<file path="config.mk">
export PLATFORM = asap7
export DESIGN_NAME = isag_seq
export DESIGN_NICKNAME = d
export VERILOG_FILES = /design/src/rtl/isag_pkg.sv /design/src/rtl/isag_stage.sv /design/src/rtl/isag_seq.sv
export SDC_FILE = /design/constraint.sdc
export NUM_CORES = 1
export LEC_CHECK = 0
export BUFFER_PORTS_ARGS = -buffer_cell BUFx2_ASAP7_75t_R
export CORE_AREA = 1 1 11.9 12.1
export CORNER = BC
export CTS_CLUSTER_SIZE = 12
export DETAILED_ROUTE_END_ITERATION = 16
export DIE_AREA = 0 0 12.9 13.1
export SYNTH_ARGS = -nofsm -noshare
export SYNTH_HDL_FRONTEND = slang
export SYNTH_SLANG_ARGS = --single-unit
</file>
<file path="constraint.sdc">
# times in ps, capacitances in fF
create_clock -name clk -period 370 [get_ports clk]
set_input_delay 37 -clock clk [delete_from_list [all_inputs] [get_ports clk]]
set_output_delay 37 -clock clk [all_outputs]
set_load 5 [all_outputs]
</file>
<file path="src/rtl/isag_pkg.sv">
// Shared types and bit-permutation helpers for the inverse sheep-and-goats unit.
// Holds the FSM state encoding, the per-stage chain-break selectors and the
// pure functions used by both the control stages and the data stages.
package isag_pkg;

    typedef enum logic [2:0] {
        ST_IDLE = 3'd0,
        ST_C1   = 3'd1,
        ST_C2   = 3'd2,
        ST_C3   = 3'd3,
        ST_D3   = 3'd4,
        ST_D2   = 3'd5,
        ST_D1   = 3'd6,
        ST_DONE = 3'd7
    } state_t;

    // sel[0] breaks the prefix chain before bit 4, sel[1] before bits 2 and 6.
    localparam logic [1:0] SEL_S1 = 2'b00;
    localparam logic [1:0] SEL_S2 = 2'b01;
    localparam logic [1:0] SEL_S3 = 2'b11;

    // Prefix-xor over the control word (restarted at the group boundaries
    // chosen by sel) and derive the pair-swap flags from the even positions.
    function automatic logic [3:0] derive_t(input logic [7:0] w, input logic [1:0] sel);
        logic       acc;
        logic [3:0] t;
        acc = 1'b0;
        t   = '0;
        for (int k = 0; k < 4; k++) begin
            if ((sel[0] && k == 2) || (sel[1] && (k == 1 || k == 3))) begin
                acc = 1'b0;
            end
            acc  = acc ^ w[2*k];
            t[k] = ~acc;
            acc  = acc ^ w[2*k+1];
        end
        return t;
    endfunction

    // Swap bits 2k and 2k+1 wherever t[k] is set.
    function automatic logic [7:0] pair_swap(input logic [7:0] w, input logic [3:0] t);
        logic [7:0] r;
        r = w;
        for (int k = 0; k < 4; k++) begin
            if (t[k]) begin
                r[2*k]   = w[2*k+1];
                r[2*k+1] = w[2*k];
            end
        end
        return r;
    endfunction

    // Interleave the low and high halves: low half to even bits, high half to odd bits.
    function automatic logic [7:0] shuffle(input logic [7:0] w);
        logic [7:0] r;
        for (int i = 0; i < 4; i++) begin
            r[2*i]   = w[i];
            r[2*i+1] = w[i+4];
        end
        return r;
    endfunction

    // Split even bits to the low half and odd bits to the high half.
    function automatic logic [7:0] unshuffle(input logic [7:0] w);
        logic [7:0] r;
        for (int i = 0; i < 4; i++) begin
            r[i]   = w[2*i];
            r[i+4] = w[2*i+1];
        end
        return r;
    endfunction

endpackage

</file>
<file path="src/rtl/isag_stage.sv">
// One inverse butterfly data stage: shuffle the word, then swap the pairs
// flagged by t. Purely combinational; the top time-multiplexes it over the
// three stage flag registers.
module isag_stage
    import isag_pkg::*;
(
    input  logic [7:0] d,
    input  logic [3:0] t,
    output logic [7:0] q
);

    assign q = pair_swap(shuffle(d), t);

endmodule

</file>
<file path="src/rtl/isag_seq.sv">
// Sequential 8-bit inverse sheep-and-goats (scatter) unit.
// Three control cycles derive the butterfly flags from the mask, then three
// data cycles undo the gather network in reverse stage order.
// Optional build macro ISAG_SEQ_FWD_EN adds a fwd input that instead applies
// the forward gather during the control cycles and skips the data cycles.
module isag_seq
    import isag_pkg::*;
#(
    parameter int WIDTH = 8
) (
    input  logic             clk,
    input  logic             rst,
    input  logic             in_valid,
    output logic             in_ready,
    input  logic [WIDTH-1:0] in_data,
    input  logic [WIDTH-1:0] in_ctrl,
`ifdef ISAG_SEQ_FWD_EN
    input  logic             fwd,
`endif
    output logic             out_valid,
    input  logic             out_ready,
    output logic [WIDTH-1:0] out_data
);

    if (WIDTH != 8) begin : g_width_check
        $error("isag_seq: only WIDTH=8 is supported");
    end

    state_t           state_q;
    state_t           state_d;
    logic [WIDTH-1:0] data_q;
    logic [WIDTH-1:0] ctrl_q;
    logic [3:0]       t1_q;
    logic [3:0]       t2_q;
    logic [3:0]       t3_q;
    logic             fwd_q;

    logic [1:0]       c_sel;
    logic [3:0]       t_new;
    logic [3:0]       t_mux;
    logic [7:0]       ctrl_next;
    logic [7:0]       fwd_data;
    logic [7:0]       stage_out;

`ifdef ISAG_SEQ_FWD_EN
    // Direction flag captured together with the request.
    always_ff @(posedge clk) begin
        if (rst) begin
            fwd_q <= 1'b0;
        end else if (state_q == ST_IDLE && in_valid) begin
            fwd_q <= fwd;
        end
    end
`else
    assign fwd_q = 1'b0;
`endif

    // Pick the chain-break pattern for the active control stage and the flag
    // register feeding the shared data stage.
    always_comb begin
        c_sel = SEL_S1;
        t_mux = t1_q;
        case (state_q)
            ST_C2:   c_sel = SEL_S2;
            ST_C3:   c_sel = SEL_S3;
            ST_D3:   t_mux = t3_q;
            ST_D2:   t_mux = t2_q;
            default: ;
        endcase
    end

    assign t_new     = derive_t(ctrl_q, c_sel);
    assign ctrl_next = unshuffle(pair_swap(ctrl_q, t_new));
    assign fwd_data  = unshuffle(pair_swap(data_q, t_new));

    isag_stage u_stage (
        .d (data_q),
        .t (t_mux),
        .q (stage_out)
    );

    // State register.
    always_ff @(posedge clk) begin
        if (rst) begin
            state_q <= ST_IDLE;
        end else begin
            state_q <= state_d;
        end
    end

    // Next-state sequencing: three control cycles, then three data cycles
    // (skipped in forward mode), then hold until the result is taken.
    always_comb begin
        state_d = state_q;
        case (state_q)
            ST_IDLE: if (in_valid) state_d = ST_C1;
            ST_C1:   state_d = ST_C2;
            ST_C2:   state_d = ST_C3;
            ST_C3:   state_d = fwd_q ? ST_DONE : ST_D3;
            ST_D3:   state_d = ST_D2;
            ST_D2:   state_d = ST_D1;
            ST_D1:   state_d = ST_DONE;
            ST_DONE: if (out_ready) state_d = ST_IDLE;
            default: state_d = ST_IDLE;
        endcase
    end

    // Handshake outputs decoded from the state.
    always_comb begin
        in_ready  = (state_q == ST_IDLE);
        out_valid = (state_q == ST_DONE);
    end

    // Datapath: latch the request, derive one flag set per control cycle,
    // then run the data word through the shared inverse stage.
    always_ff @(posedge clk) begin
        if (rst) begin
            data_q <= '0;
            ctrl_q <= '0;
            t1_q   <= '0;
            t2_q   <= '0;
            t3_q   <= '0;
        end else begin
            case (state_q)
                ST_IDLE: begin
                    if (in_valid) begin
                        data_q <= in_data;
                        ctrl_q <= in_ctrl;
                    end
                end
                ST_C1: begin
                    t1_q   <= t_new;
                    ctrl_q <= ctrl_next;
                    if (fwd_q) data_q <= fwd_data;
                end
                ST_C2: begin
                    t2_q   <= t_new;
                    ctrl_q <= ctrl_next;
                    if (fwd_q) data_q <= fwd_data;
                end
                ST_C3: begin
                    t3_q   <= t_new;
                    ctrl_q <= ctrl_next;
                    if (fwd_q) data_q <= fwd_data;
                end
                ST_D3, ST_D2, ST_D1: begin
                    data_q <= stage_out;
                end
                default: ;
            endcase
        end
    end

    assign out_data = data_q;

endmodule

</file>
==> results of run 1 <==
final cells by class:
class                      count  area, um2  area share (%)
multi-input combinational    157       17.6            52.6
sequential                    31       9.04            26.9
timing repair buffer          33       2.46            7.34
tap                           80       2.33            6.95
inverter                      25       1.15            3.43
clock buffer                   7      0.860            2.56
clock inverter                 1     0.0729           0.217
cell families after synthesis:
family | Yosys count
AOI/OAI and AO/OA | 88
and+or+nand+nor | 60
buffers and inverters | 38
DFF | 31
adders and majority gates | 5
xor gates and xnor gates | 4
synthesized netlist by cell type:
cell	n	share of area, %
AO221x2	2	1.1
NAND3x2	2	2.0
AND2x4	1	0.50
NOR2x1	3	0.91
NAND2x1	19	5.7
AO31x2	1	0.80
OA21x2	12	4.2
BUFx2	7	1.8
XNOR2x2	3	1.7
INVx2	1	0.20
BUFx3	4	1.2
AOI211x1	9	5.4
AND2x2	13	3.9
FAx1	4	2.8
AO221x1	1	0.50
OAI21x1	4	1.6
BUFx6f	2	1.0
AOI221x1	1	0.70
MAJx2	1	0.45
INVx1	23	3.5
OR3x1	9	2.7
AOI21x1	10	4.0
AO32x1	2	0.80
AND3x1	5	1.5
AO21x1	25	7.5
DFFHQNx1	31	31
OA211x2	21	8.5
OR2x2	2	0.60
AND4x1	2	0.70
NAND2x2	1	0.50
OR4x1	3	1.1
INVx4	1	0.30
XOR2x2	1	0.55
placed cells by master, fill, tap and decap left out, drive strengths merged, types with 3 or more instances in the layout:
| master | n |
|---|---|
| OR3 | 9 |
| BUF | 40 |
| XNOR2 | 3 |
| DFFHQN | 31 |
| OA21 | 12 |
| NOR2 | 3 |
| OAI21 | 4 |
| AOI21 | 10 |
| INV | 26 |
| AND3 | 5 |
| AO21 | 25 |
| AOI211 | 9 |
| AND2 | 14 |
| NAND2 | 20 |
| AO221 | 3 |
| OA211 | 21 |
| FA | 4 |
| OR4 | 3 |
metal layers:
layer / wire, um / vias to the layer above / track usage, % / part of all wire (%)
M7: 0 / - / 0 / 0
M6: 0 / 0 / 0 / 0
M4: 49 / 6 / 1.61 / 8.1
M1: - / 839 / - / -
M3: 256 / 115 / 7.52 / 42
M5: 12 / 0 / 1.02 / 2.0
M2: 289 / 1168 / 11.6 / 48
per-stage QoR:
| step | instance area [um2] | utilization (%) | total power, mW |
|---|---|---|---|
| final | 33.6 | 28.6 | 0.471 |
| after global routing | 33.6 | 28.6 | 0.485 |
| after CTS | 33.6 | 28.6 | 0.473 |
| after detailed placement | 32.6 | 27.8 | 0.368 |
| after global placement | 32.6 | 27.8 | 0.367 |
| after floorplan | 29.0 | - | 0.343 |
sequential cells by signal (all words and copies together), names as in the netlist:
register and cells:
ctrl_q 8, state_q 3, t1_q 4, out_data 8, t2_q 4, t3_q 4
how the worst min path moves through the flow:
stage | start | depth (start not counted) | to
after floorplan | ctrl_q[7] | 1 | ctrl_q[7]
final | in_ctrl[3] | 3 | ctrl_q[3]
after detailed placement | ctrl_q[7] | 1 | ctrl_q[7]
after CTS | in_ctrl[3] | 3 | ctrl_q[3]
after global placement | ctrl_q[7] | 1 | ctrl_q[7]
after global routing | in_ctrl[3] | 3 | ctrl_q[3]
where the power goes:
group	switching (mW)	internal (mW)
combinational	0.100	0.0949
sequential	0.0175	0.151
clock	0.0487	0.0583
worst reg2reg max path, stage by stage, from the launching register on:
cell      delay [ps]
DFFHQNx1          51
XNOR2x2           30
AO21x1            23
INVx1             13
FAx1              29
AO21x1            27
FAx1              31
BUFx3             21
MAJx2             18
INVx1              5
AO221x1           23
AND3x1            15
AOI211x1          10
==> impl_results.md, run 1 <==
* Placed insts at 326
* Adder-Cell Fraction of Synth Area at 3.27%
* Area grow syn2layout at 15.8%
* Syn_nets at 250
* Largest family of logic cells by synthesized area: compound AO/OA/AOI/OAI gates
* Post-synthesis cell type count at 33
* Worst EP arrival at 337 ps
* Reg-to-reg critical path startpoint: ctrl_q[0]
* Final setup TNS at 0 ps
* DP HPWL at 450 um
* Slew @ Worst Pin at 91.9 ps
* Wire per inst at 1.82 um
* Die Footprint at 169 um2
* FF-to-FF End: ctrl_q[7]
* Post-synthesis sequential area ratio at 31.2%
* Crit path buffers/inverters at 3
* Max Slew Vio Count at 0
* Slowest stage delay, CP at 51 ps
* Critical path class: reg -> reg
* Number of DRC markers in iteration 0 at 58
* Critical Path End: ctrl_q[7]
* Total Wirelength at 607 um
* Post-DR vias/cell at 6.37
* Final setup violation count at 0
* I/O pin count at 30
* Site Rows at 40
* Reg-to-reg slack, setup at 62 ps
* Leakage at 19.2 nW
* Die Span X at 12.9 um
* Core area at 117 um2
* Vias in the first global route at 1944
* Vias at 2128
* Crit start category: flip-flop
* CTS max path bufs at 2
* Die Y at 13.1 um
* Worst clock skew at 2.07 ps
* Power per cell area at 14000 nW/um2
* Simple-gate share of the synthesized area at 20.2%
* Antenna fix cells at 0
* Total CTS buffers at 5
* Fill cells at 560
* Largest net degree at the start of global routing at 22
* Compound-Gate Fraction of Synth Area at 35.2%
* Crit. End Element: flip-flop
* Post-CTS Setup Inserts at 0
* VDD IR max at 3.93 mV
* Final ANT Viol Nets at 0
* Unrepaired setup endpoints after global routing: no
* CP delay by family, top: compound AO/OA/AOI/OAI gates
* Initial Utilization at 24.7%
* Clk Latency, worst-skew pair at 41 ps
* XOR/XNOR Fraction of Synth Area at 2.21%
* Hold crit path type: in -> reg
* CTS H-tree lvls at 2
* Nets at 277
* Max_slew headroom at 71.3%
* Post-cts sizing count at 0
* Worst Path Max Fanout at 6
* Clock Pin Slew Worst Setup and Hold Paths at 16 ps
* Fin crit share at 83.2%
* Detailed-route DRC error count at 0
* CP startpoint: ctrl_q[0]
* Post-synthesis average cell area at 0.128 um2
* Total GRT Usage at 4.41%
* GP Congestion at 0.551
* Final Hold Violating Endpoints at 0
* Register bit count reported by yosys at 31
* CTS sink cnt at 31
* Number of iterations in the first detailed-routing pass at 3
* Mapped cell area at 29.0 um2
* Max Freq at 3.25 GHz
* WP data required at 399 ps
* Critical path cell sequence: XNOR2x2 -> AO21x1 -> INVx1 -> FAx1 -> AO21x1 -> FAx1 -> BUFx3 -> MAJx2 -> INVx1 -> AO221x1 -> AND3x1 -> AOI211x1
* Min Tclk post-route at 308 ps
* Buffers on Ports at 29
* Post-Place Worst Slack at 60.0 ps
* Post-Syn Instances at 226
* Outcome: finished clean
* Slowest stage cell, crit path: DFFHQNx1
* Min setup slack post-route at 62.2 ps
* GR Overflow Total at 0
* Hold_buf cts at 0
* Synth warnings at 1
* Hold_ws at 14.0 ps
* CP Depth at 12
* Clk root buf: BUFx4
* CTS tree: built
* Share of post-route cells with drive strength above 1 at 40.6%
* Number of cells on the worst reg-to-reg path at 12
* First-pass GRT wire length at 955 um
* Non-filler instance count after layout at 334
* Max Cap Viol at 0
Power figures use the tool's default switching activity.
==> inputs of run 2 (changes only) <==
==> constraint.sdc (replaced) <==
# times in ps, capacitances in fF
create_clock -name clk -period 260 [get_ports clk]
set_input_delay 26 -clock clk [delete_from_list [all_inputs] [get_ports clk]]
set_output_delay 26 -clock clk [all_outputs]
set_load 5 [all_outputs]
==> run 2 against run 1 <==
Net effect:
- the run now ends with setup timing unresolved
- combinational power grew 55%
- die area unchanged
- register-to-register slack got worse by 83 ps
- global-route usage about the same
- critical path depth unchanged
- via count grew 0.94%
- total power is 45% higher
- wire length is 0.82% lower
- sequential power up 40%
- critical path type unchanged
- highest routed layer unchanged
==> impl_results.md, run 2 (synthesized netlist as in run 1, its figures left out) <==
* Power per cell area at 19900 nW/um2 (+42%)
* CTS H-tree lvls at 2 (unchanged)
* CP dominant cell by count: FAx1
* GR Overflow Total at 0 (unchanged)
* Comb power frac at 44.2% (+2.7 points)
* Fill cells at 547 (-2.3%)
* Worst Path Max Fanout at 6 (unchanged)
* Critical path cell sequence: XNOR2x2 -> AO21x1 -> INVx2 -> FAx1 -> AO21x2 -> FAx1 -> BUFx3 -> MAJx2 -> INVx1 -> AO221x1 -> AND3x1 -> AOI211x1
* Final Cell Area at 34.4 um2 (+2.5%)
* WP data required at 289 ps (-110 ps)
* Reg-to-reg critical path startpoint: ctrl_q[0]
* Die Y at 13.1 um (unchanged)
* Largest net degree at the start of global routing at 22 (unchanged)
* Detailed-route DRC error count at 0 (unchanged)
* Buffers on Ports at 29 (unchanged)
* Net Sw Power at 237 uW (+42%)
* Site Rows at 40 (unchanged)
* Clock Pin Slew Worst Setup and Hold Paths at 15 ps (about the same)
* Clk Latency, worst-skew pair at 41 ps (about the same)
* Post-cts sizing count at 0 (unchanged)
* Unrepaired setup endpoints after global routing: yes
* Die Span X at 12.9 um (unchanged)
* Vias at 2148 (+0.94%)
* Outcome: complete, but fails checks
* GP Congestion at 0.553 (+0.38%)
* Worst clock skew at 1.54 ps (-0.529 ps)
* Slowest stage delay, CP at 41 ps (-10 ps)
* Area grow syn2layout at 18.7%
* Slowest stage cell, crit path: DFFHQNx1
* Most common cell after layout, fill and taps aside: DFFHQNx1
* CTS tree: built
* Final setup violation count at 2 (+2)
* Core area at 117 um2 (unchanged)
* Clk root buf: BUFx4
* Antenna fix cells at 0 (unchanged)
* Crit. End Element: flip-flop
* Post-DR vias/cell at 6.26 (-1.7%)
* Number of iterations in the first detailed-routing pass at 3 (unchanged)
* I/O pin count at 30 (unchanged)
* Min setup slack post-route at -20.4 ps (-82.6 ps)
* GR Util M2 at 10.6% (-0.93 points)
* Hold crit path type: in -> reg
* VDD IR max at 4.60 mV (+17%)
* Crit path buffers/inverters at 3 (unchanged)
* Post-Place Worst Slack at -23.7 ps (-83.7 ps)
* Final core occ at 29.3% (+0.71 points)
* Sw Share at 34.7% (-0.69 points)
* First-pass GRT wire length at 958 um (+0.31%)
* Hold Startpoint: in_ctrl[3]
* Final ANT Viol Nets at 0 (unchanged)
* M3 usage at 8.06% (+0.54 points)
* Critical path class: reg -> reg
* Most frequent cells in the layout: DFFHQNx1 (31), BUFx2 (29), AO21x1 (24)
* Number of DRC markers in iteration 0 at 47 (-19%)
* Die Footprint at 169 um2 (unchanged)
* P_int at 447 uW (+47%)
* Reg-to-reg slack, setup at -20 ps (-83 ps)
* CTS sink cnt at 31 (unchanged)
* Total Wirelength at 602 um (-0.82%)
* CP startpoint: ctrl_q[0]
* Worst EP arrival at 309 ps (-28 ps)
* Crit start category: flip-flop
* Final Hold Violating Endpoints at 0 (unchanged)
* Global Route M4 Usage at 1.90% (+0.28 points)
* Wire per inst at 1.76 um (-3.4%)
* Clock Power Share at 21.3% (-1.4 points)
* DP HPWL at 448 um (-0.31%)
* CTS max path bufs at 2 (unchanged)
* Final setup TNS at -23.9 ps (-23.9 ps)
* Nets at 287 (+3.6%)
* CP delay by family, top: compound AO/OA/AOI/OAI gates
* Share of post-route cells with drive strength above 1 at 43.3% (+2.8 points)
* Total GRT Usage at 4.43% (+0.026 points)
* Max_slew headroom at 71.3% (about the same)
* Failing checks: setup timing
* Total CTS buffers at 5 (unchanged)
* Fin crit share at 108% (+25 points)
* Slew @ Worst Pin at 91.8 ps (-0.153 ps)
* Min Tclk post-route at 280 ps (-27.4 ps)
* Max Slew Vio Count at 0 (unchanged)
* Initial Utilization at 24.7% (unchanged)
* Sequential share of power at 34.4% (-1.4 points)
* Leakage at 20.1 nW (+4.7%)
* Vias in the first global route at 1995 (+2.6%)
* Max Cap Viol at 0 (unchanged)
* DP Area at 33.4 um2 (+2.5%)
* Top Usage Layer GRT: M2
* Max Freq at 3.57 GHz (+9.8%)
run 2: cell types whose count changed in the layout (fill, tap and decap cells not counted), sizes merged:
cell,delta
BUF,+10
INV,-1
run 2: final timing paths:
check	to	depth (start not counted)
worst max-delay path	ctrl_q[7]	12
worst min-delay path	ctrl_q[3]	3
worst max register to register	ctrl_q[7]	12
worst min register to register	ctrl_q[7]	1
run 2: layout make-up:
class	count	area, um2	area share, %
Multi-Input combinational cell	157	17.7	51.3
Inverter	25	1.17	3.39
Sequential cell	31	9.04	26.3
Timing Repair Buffer	43	3.34	9.71
Tap cell	80	2.33	6.78
Clock buffer	7	0.860	2.50
run 2: per-layer routing:
layer / wire [um] / part of all wire [%] / up-vias
M6: 0 / 0 / 0
M1: - / - / 858
M3: 270 / 45 / 80
M4: 48 / 8.0 / 12
M2: 272 / 45 / 1198
M5: 11 / 1.8 / 0
M7: 0 / 0 / -
run 2: what timing repair did:
action,4_1_cts,5_1_grt
hold buffers,0,0
pin swaps,4,0
setup buffers,1,0
setup endpoints to repair,2,4
cloned,0,0
run 2: through the flow:
| stage | hold slack [ps] | std cells | power, mW |
|---|---|---|---|
| 3_5_place_dp | 43.1 | 335 | 0.543 |
| 4_1_cts | 2.77 | 343 | 0.686 |
| 5_1_grt | 2.63 | 343 | 0.705 |
| 3_3_place_gp | 43.3 | 335 | 0.541 |
| 2_1_floorplan | 33.7 | 226 | 0.492 |
| 6_report | 3.53 | 343 | 0.684 |
run 2: worst min-delay path, stage by stage:
cell and delay [ps]:
BUFx2 11, AOI21x1 8, AOI221x1 10
run 2: power by group through the flow:
stage | registers [mW] | logic (mW) | clock network (mW)
3_3_place_gp | 0.242 | 0.299 | 0
6_report | 0.236 | 0.302 | 0.146
4_1_cts | 0.236 | 0.303 | 0.148
5_1_grt | 0.237 | 0.314 | 0.154
2_1_floorplan | 0.244 | 0.248 | 0
3_5_place_dp | 0.242 | 0.301 | 0
==> inputs of run 3 (changes only) <==
--- a/config.mk
+++ b/config.mk
@@ -6,11 +6,12 @@
 export NUM_CORES = 1
 export LEC_CHECK = 0
 export BUFFER_PORTS_ARGS = -buffer_cell BUFx2_ASAP7_75t_R
-export CORE_AREA = 1 1 11.9 12.1
+export CORE_AREA = 1 1 8.9 9.1
 export CORNER = BC
 export CTS_CLUSTER_SIZE = 12
 export DETAILED_ROUTE_END_ITERATION = 16
-export DIE_AREA = 0 0 12.9 13.1
+export DIE_AREA = 0 0 9.9 10.1
+export PLACE_DENSITY = 0.71
 export SYNTH_ARGS = -nofsm -noshare
 export SYNTH_HDL_FRONTEND = slang
 export SYNTH_SLANG_ARGS = --single-unit
==> constraint.sdc (replaced) <==
# times in ps, capacitances in fF
create_clock -name clk -period 260 [get_ports clk]
set_input_delay 39 -clock clk [delete_from_list [all_inputs] [get_ports clk]]
set_output_delay 39 -clock clk [all_outputs]
set_load 5 [all_outputs]
==> run 3 against run 2 <==
Net effect:
- the run still ends with setup timing unresolved
- setup slack lost 1.9 ps
- clock skew grew 1.9 ps
- utilization grew 26 points
- cell count shrank 5.8%
==> impl_results.md, run 3 (synthesized netlist as in run 1, its figures left out) <==
* CP delay by family, top: compound AO/OA/AOI/OAI gates
* Number of iterations in the first detailed-routing pass at 3 (unchanged)
* Core area at 61.3 um2 (-48%)
* Initial Utilization at 47.3% (+23 points)
* Clk Latency, worst-skew pair at 38 ps (-3 ps)
* Fin crit share at 109% (+0.73 points)
* Slowest stage cell, crit path: DFFHQNx1
* Antenna fix cells at 0 (unchanged)
* GP Congestion at 0.529 (-4.4%)
* CTS max path bufs at 2 (unchanged)
* CTS tree: built
* Max Freq at 3.54 GHz (-0.67%)
* Hold crit path type: in -> reg
* CTS sink cnt at 31 (unchanged)
* Final core occ at 55.6% (+26 points)
* Slew @ Worst Pin at 90.4 ps (-1.36 ps)
* Power per cell area at 21200 nW/um2 (+6.6%)
* Hold_ws at 18.7 ps (+15.2 ps)
* First-pass GRT wire length at 921 um (-3.9%)
* Post-DR vias/cell at 6.50 (+3.9%)
* DP Area at 32.8 um2 (-1.9%)
* Outcome: complete, but fails checks
* Number of DRC markers in iteration 0 at 60 (+28%)
* Final Cell Area at 34.1 um2 (-0.85%)
* Vias at 2101 (-2.2%)
* Site Rows at 29 (-28%)
* Final ANT Viol Nets at 0 (unchanged)
* Largest net degree at the start of global routing at 22 (unchanged)
* Min Tclk post-route at 282 ps (+1.90 ps)
* Final setup TNS at -60.7 ps (-36.8 ps)
* Failing checks: setup timing
* Worst Path Max Fanout at 5 (-1)
* Share of post-route cells with drive strength above 1 at 43.8% (+0.43 points)
* Worst EP arrival at 307 ps (-2 ps)
* DP HPWL at 414 um (-7.6%)
* VDD IR max at 5.29 mV (+15%)
* CTS H-tree lvls at 2 (unchanged)
* Max Cap Viol at 0 (unchanged)
* Buffers on Ports at 29 (unchanged)
* Total GRT Usage at 7.19% (+2.8 points)
* Final Hold Violating Endpoints at 0 (unchanged)
* Die Footprint at 100 um2 (-41%)
* Crit path buffers/inverters at 3 (unchanged)
* Slowest stage delay, CP at 44 ps (+3 ps)
* Critical path class: reg -> reg
* Clock Pin Slew Worst Setup and Hold Paths at 24 ps (+9 ps)
* Crit. End Element: flip-flop
* Die Y at 10.1 um (-23%)
* Die Span X at 9.90 um (-23%)
* Max_slew headroom at 71.7% (+0.42 points)
* Most common cell after layout, fill and taps aside: BUFx2
* Unrepaired setup endpoints after global routing: yes
* Critical path cell sequence: XNOR2x2 -> AO21x1 -> INVx2 -> FAx1 -> AO21x2 -> FAx1 -> BUFx3 -> MAJx2 -> INVx1 -> AO221x1 -> AND3x1 -> AOI211x1
* Leakage at 20.4 nW (+1.6%)
* Detailed-route DRC error count at 0 (unchanged)
* Nets at 288 (+0.35%)
* Crit start category: flip-flop
* CP dominant cell by count: FAx1
* Vias in the first global route at 2042 (+2.4%)
* Min setup slack post-route at -22.3 ps (-1.90 ps)
* I/O pin count at 30 (unchanged)
* Final setup violation count at 4 (+2)
* Total CTS buffers at 5 (unchanged)
* Total Wirelength at 561 um (-6.8%)
* Fill cells at 352 (-36%)
* Max Slew Vio Count at 0 (unchanged)
* WP data required at 285 ps (-4 ps)
* Most frequent cells in the layout: BUFx2 (34), DFFHQNx1 (31), AO21x1 (24)
* Wire per inst at 1.74 um (-1.0%)
* Worst clock skew at 3.40 ps (+1.86 ps)
* GR Overflow Total at 0 (unchanged)
* Area grow syn2layout at 17.7%
* Clk root buf: BUFx2
==> run 3: final timing paths <==
kind                                  from   endpoint  slack, ps  cells past startpoint
worst max-delay path             ctrl_q[1]  ctrl_q[7]        -22                     12
worst min register to register   ctrl_q[7]  ctrl_q[7]         44                      1
worst max register to register   ctrl_q[1]  ctrl_q[7]        -22                     12
worst min-delay path            in_ctrl[3]  ctrl_q[3]         19                      3
==> run 3: area by class of cell <==
cell class,count,area [um2],share of cell area [%]
tap,58,1.69,4.96
multi-input combinational,157,17.7,51.9
inverter,25,1.17,3.42
timing repair buffer,44,3.43,10.0
clock buffer,8,1.06,3.12
sequential,31,9.04,26.5
==> run 3: per-stage QoR <==
| stage | setup WS, ps | power, mW | instances |
|---|---|---|---|
| after floorplan | -71.9 | 0.492 | 226 |
| after CTS | -23.1 | 0.704 | 321 |
| after global placement | -20.3 | 0.539 | 313 |
| after global routing | -30.2 | 0.743 | 323 |
| after detailed placement | -24.2 | 0.540 | 313 |
| final | -22.3 | 0.723 | 323 |
==> run 3: worst reg2reg max path, delay by kind of cell, from the launching register on <==
family                     cells  stage delay, ps
buffers and inverters          3              34
and+or+nand+nor                1              15
xor gates and xnor gates       1              27
DFF                            1              44
adders and majority gates      3              73
AOI/OAI and AO/OA              4              76
==> run 3: where the power goes <==
part | total (mW) | switching, mW | leakage (nW) | internal [mW]
Combinational | 0.319 | 0.154 | 14.5 | 0.165
Clock | 0.170 | 0.0663 | 0.902 | 0.103
Sequential | 0.234 | 0.0200 | 5.03 | 0.214
==> run 3: metal layers <==
| layer | vias up | global-route usage (%) | wire (um) |
|---|---|---|---|
| M1 | 861 | - | - |
| M2 | 1146 | 15.6 | 226 |
| M3 | 82 | 15.1 | 282 |
| M4 | 12 | 2.76 | 41 |
| M5 | 0 | 1.47 | 10 |
| M6 | 0 | 0 | 0 |
| M7 | - | 0 | 0 |
==> run 3: timing repair <==
item	4_1_cts	5_1_grt
endpoints found under the hold margin	0	0
setup buffers	0	2
gates resized for setup	0	1
hold buffers	0	0
pin swaps	4	1
setup endpoints to repair	2	4
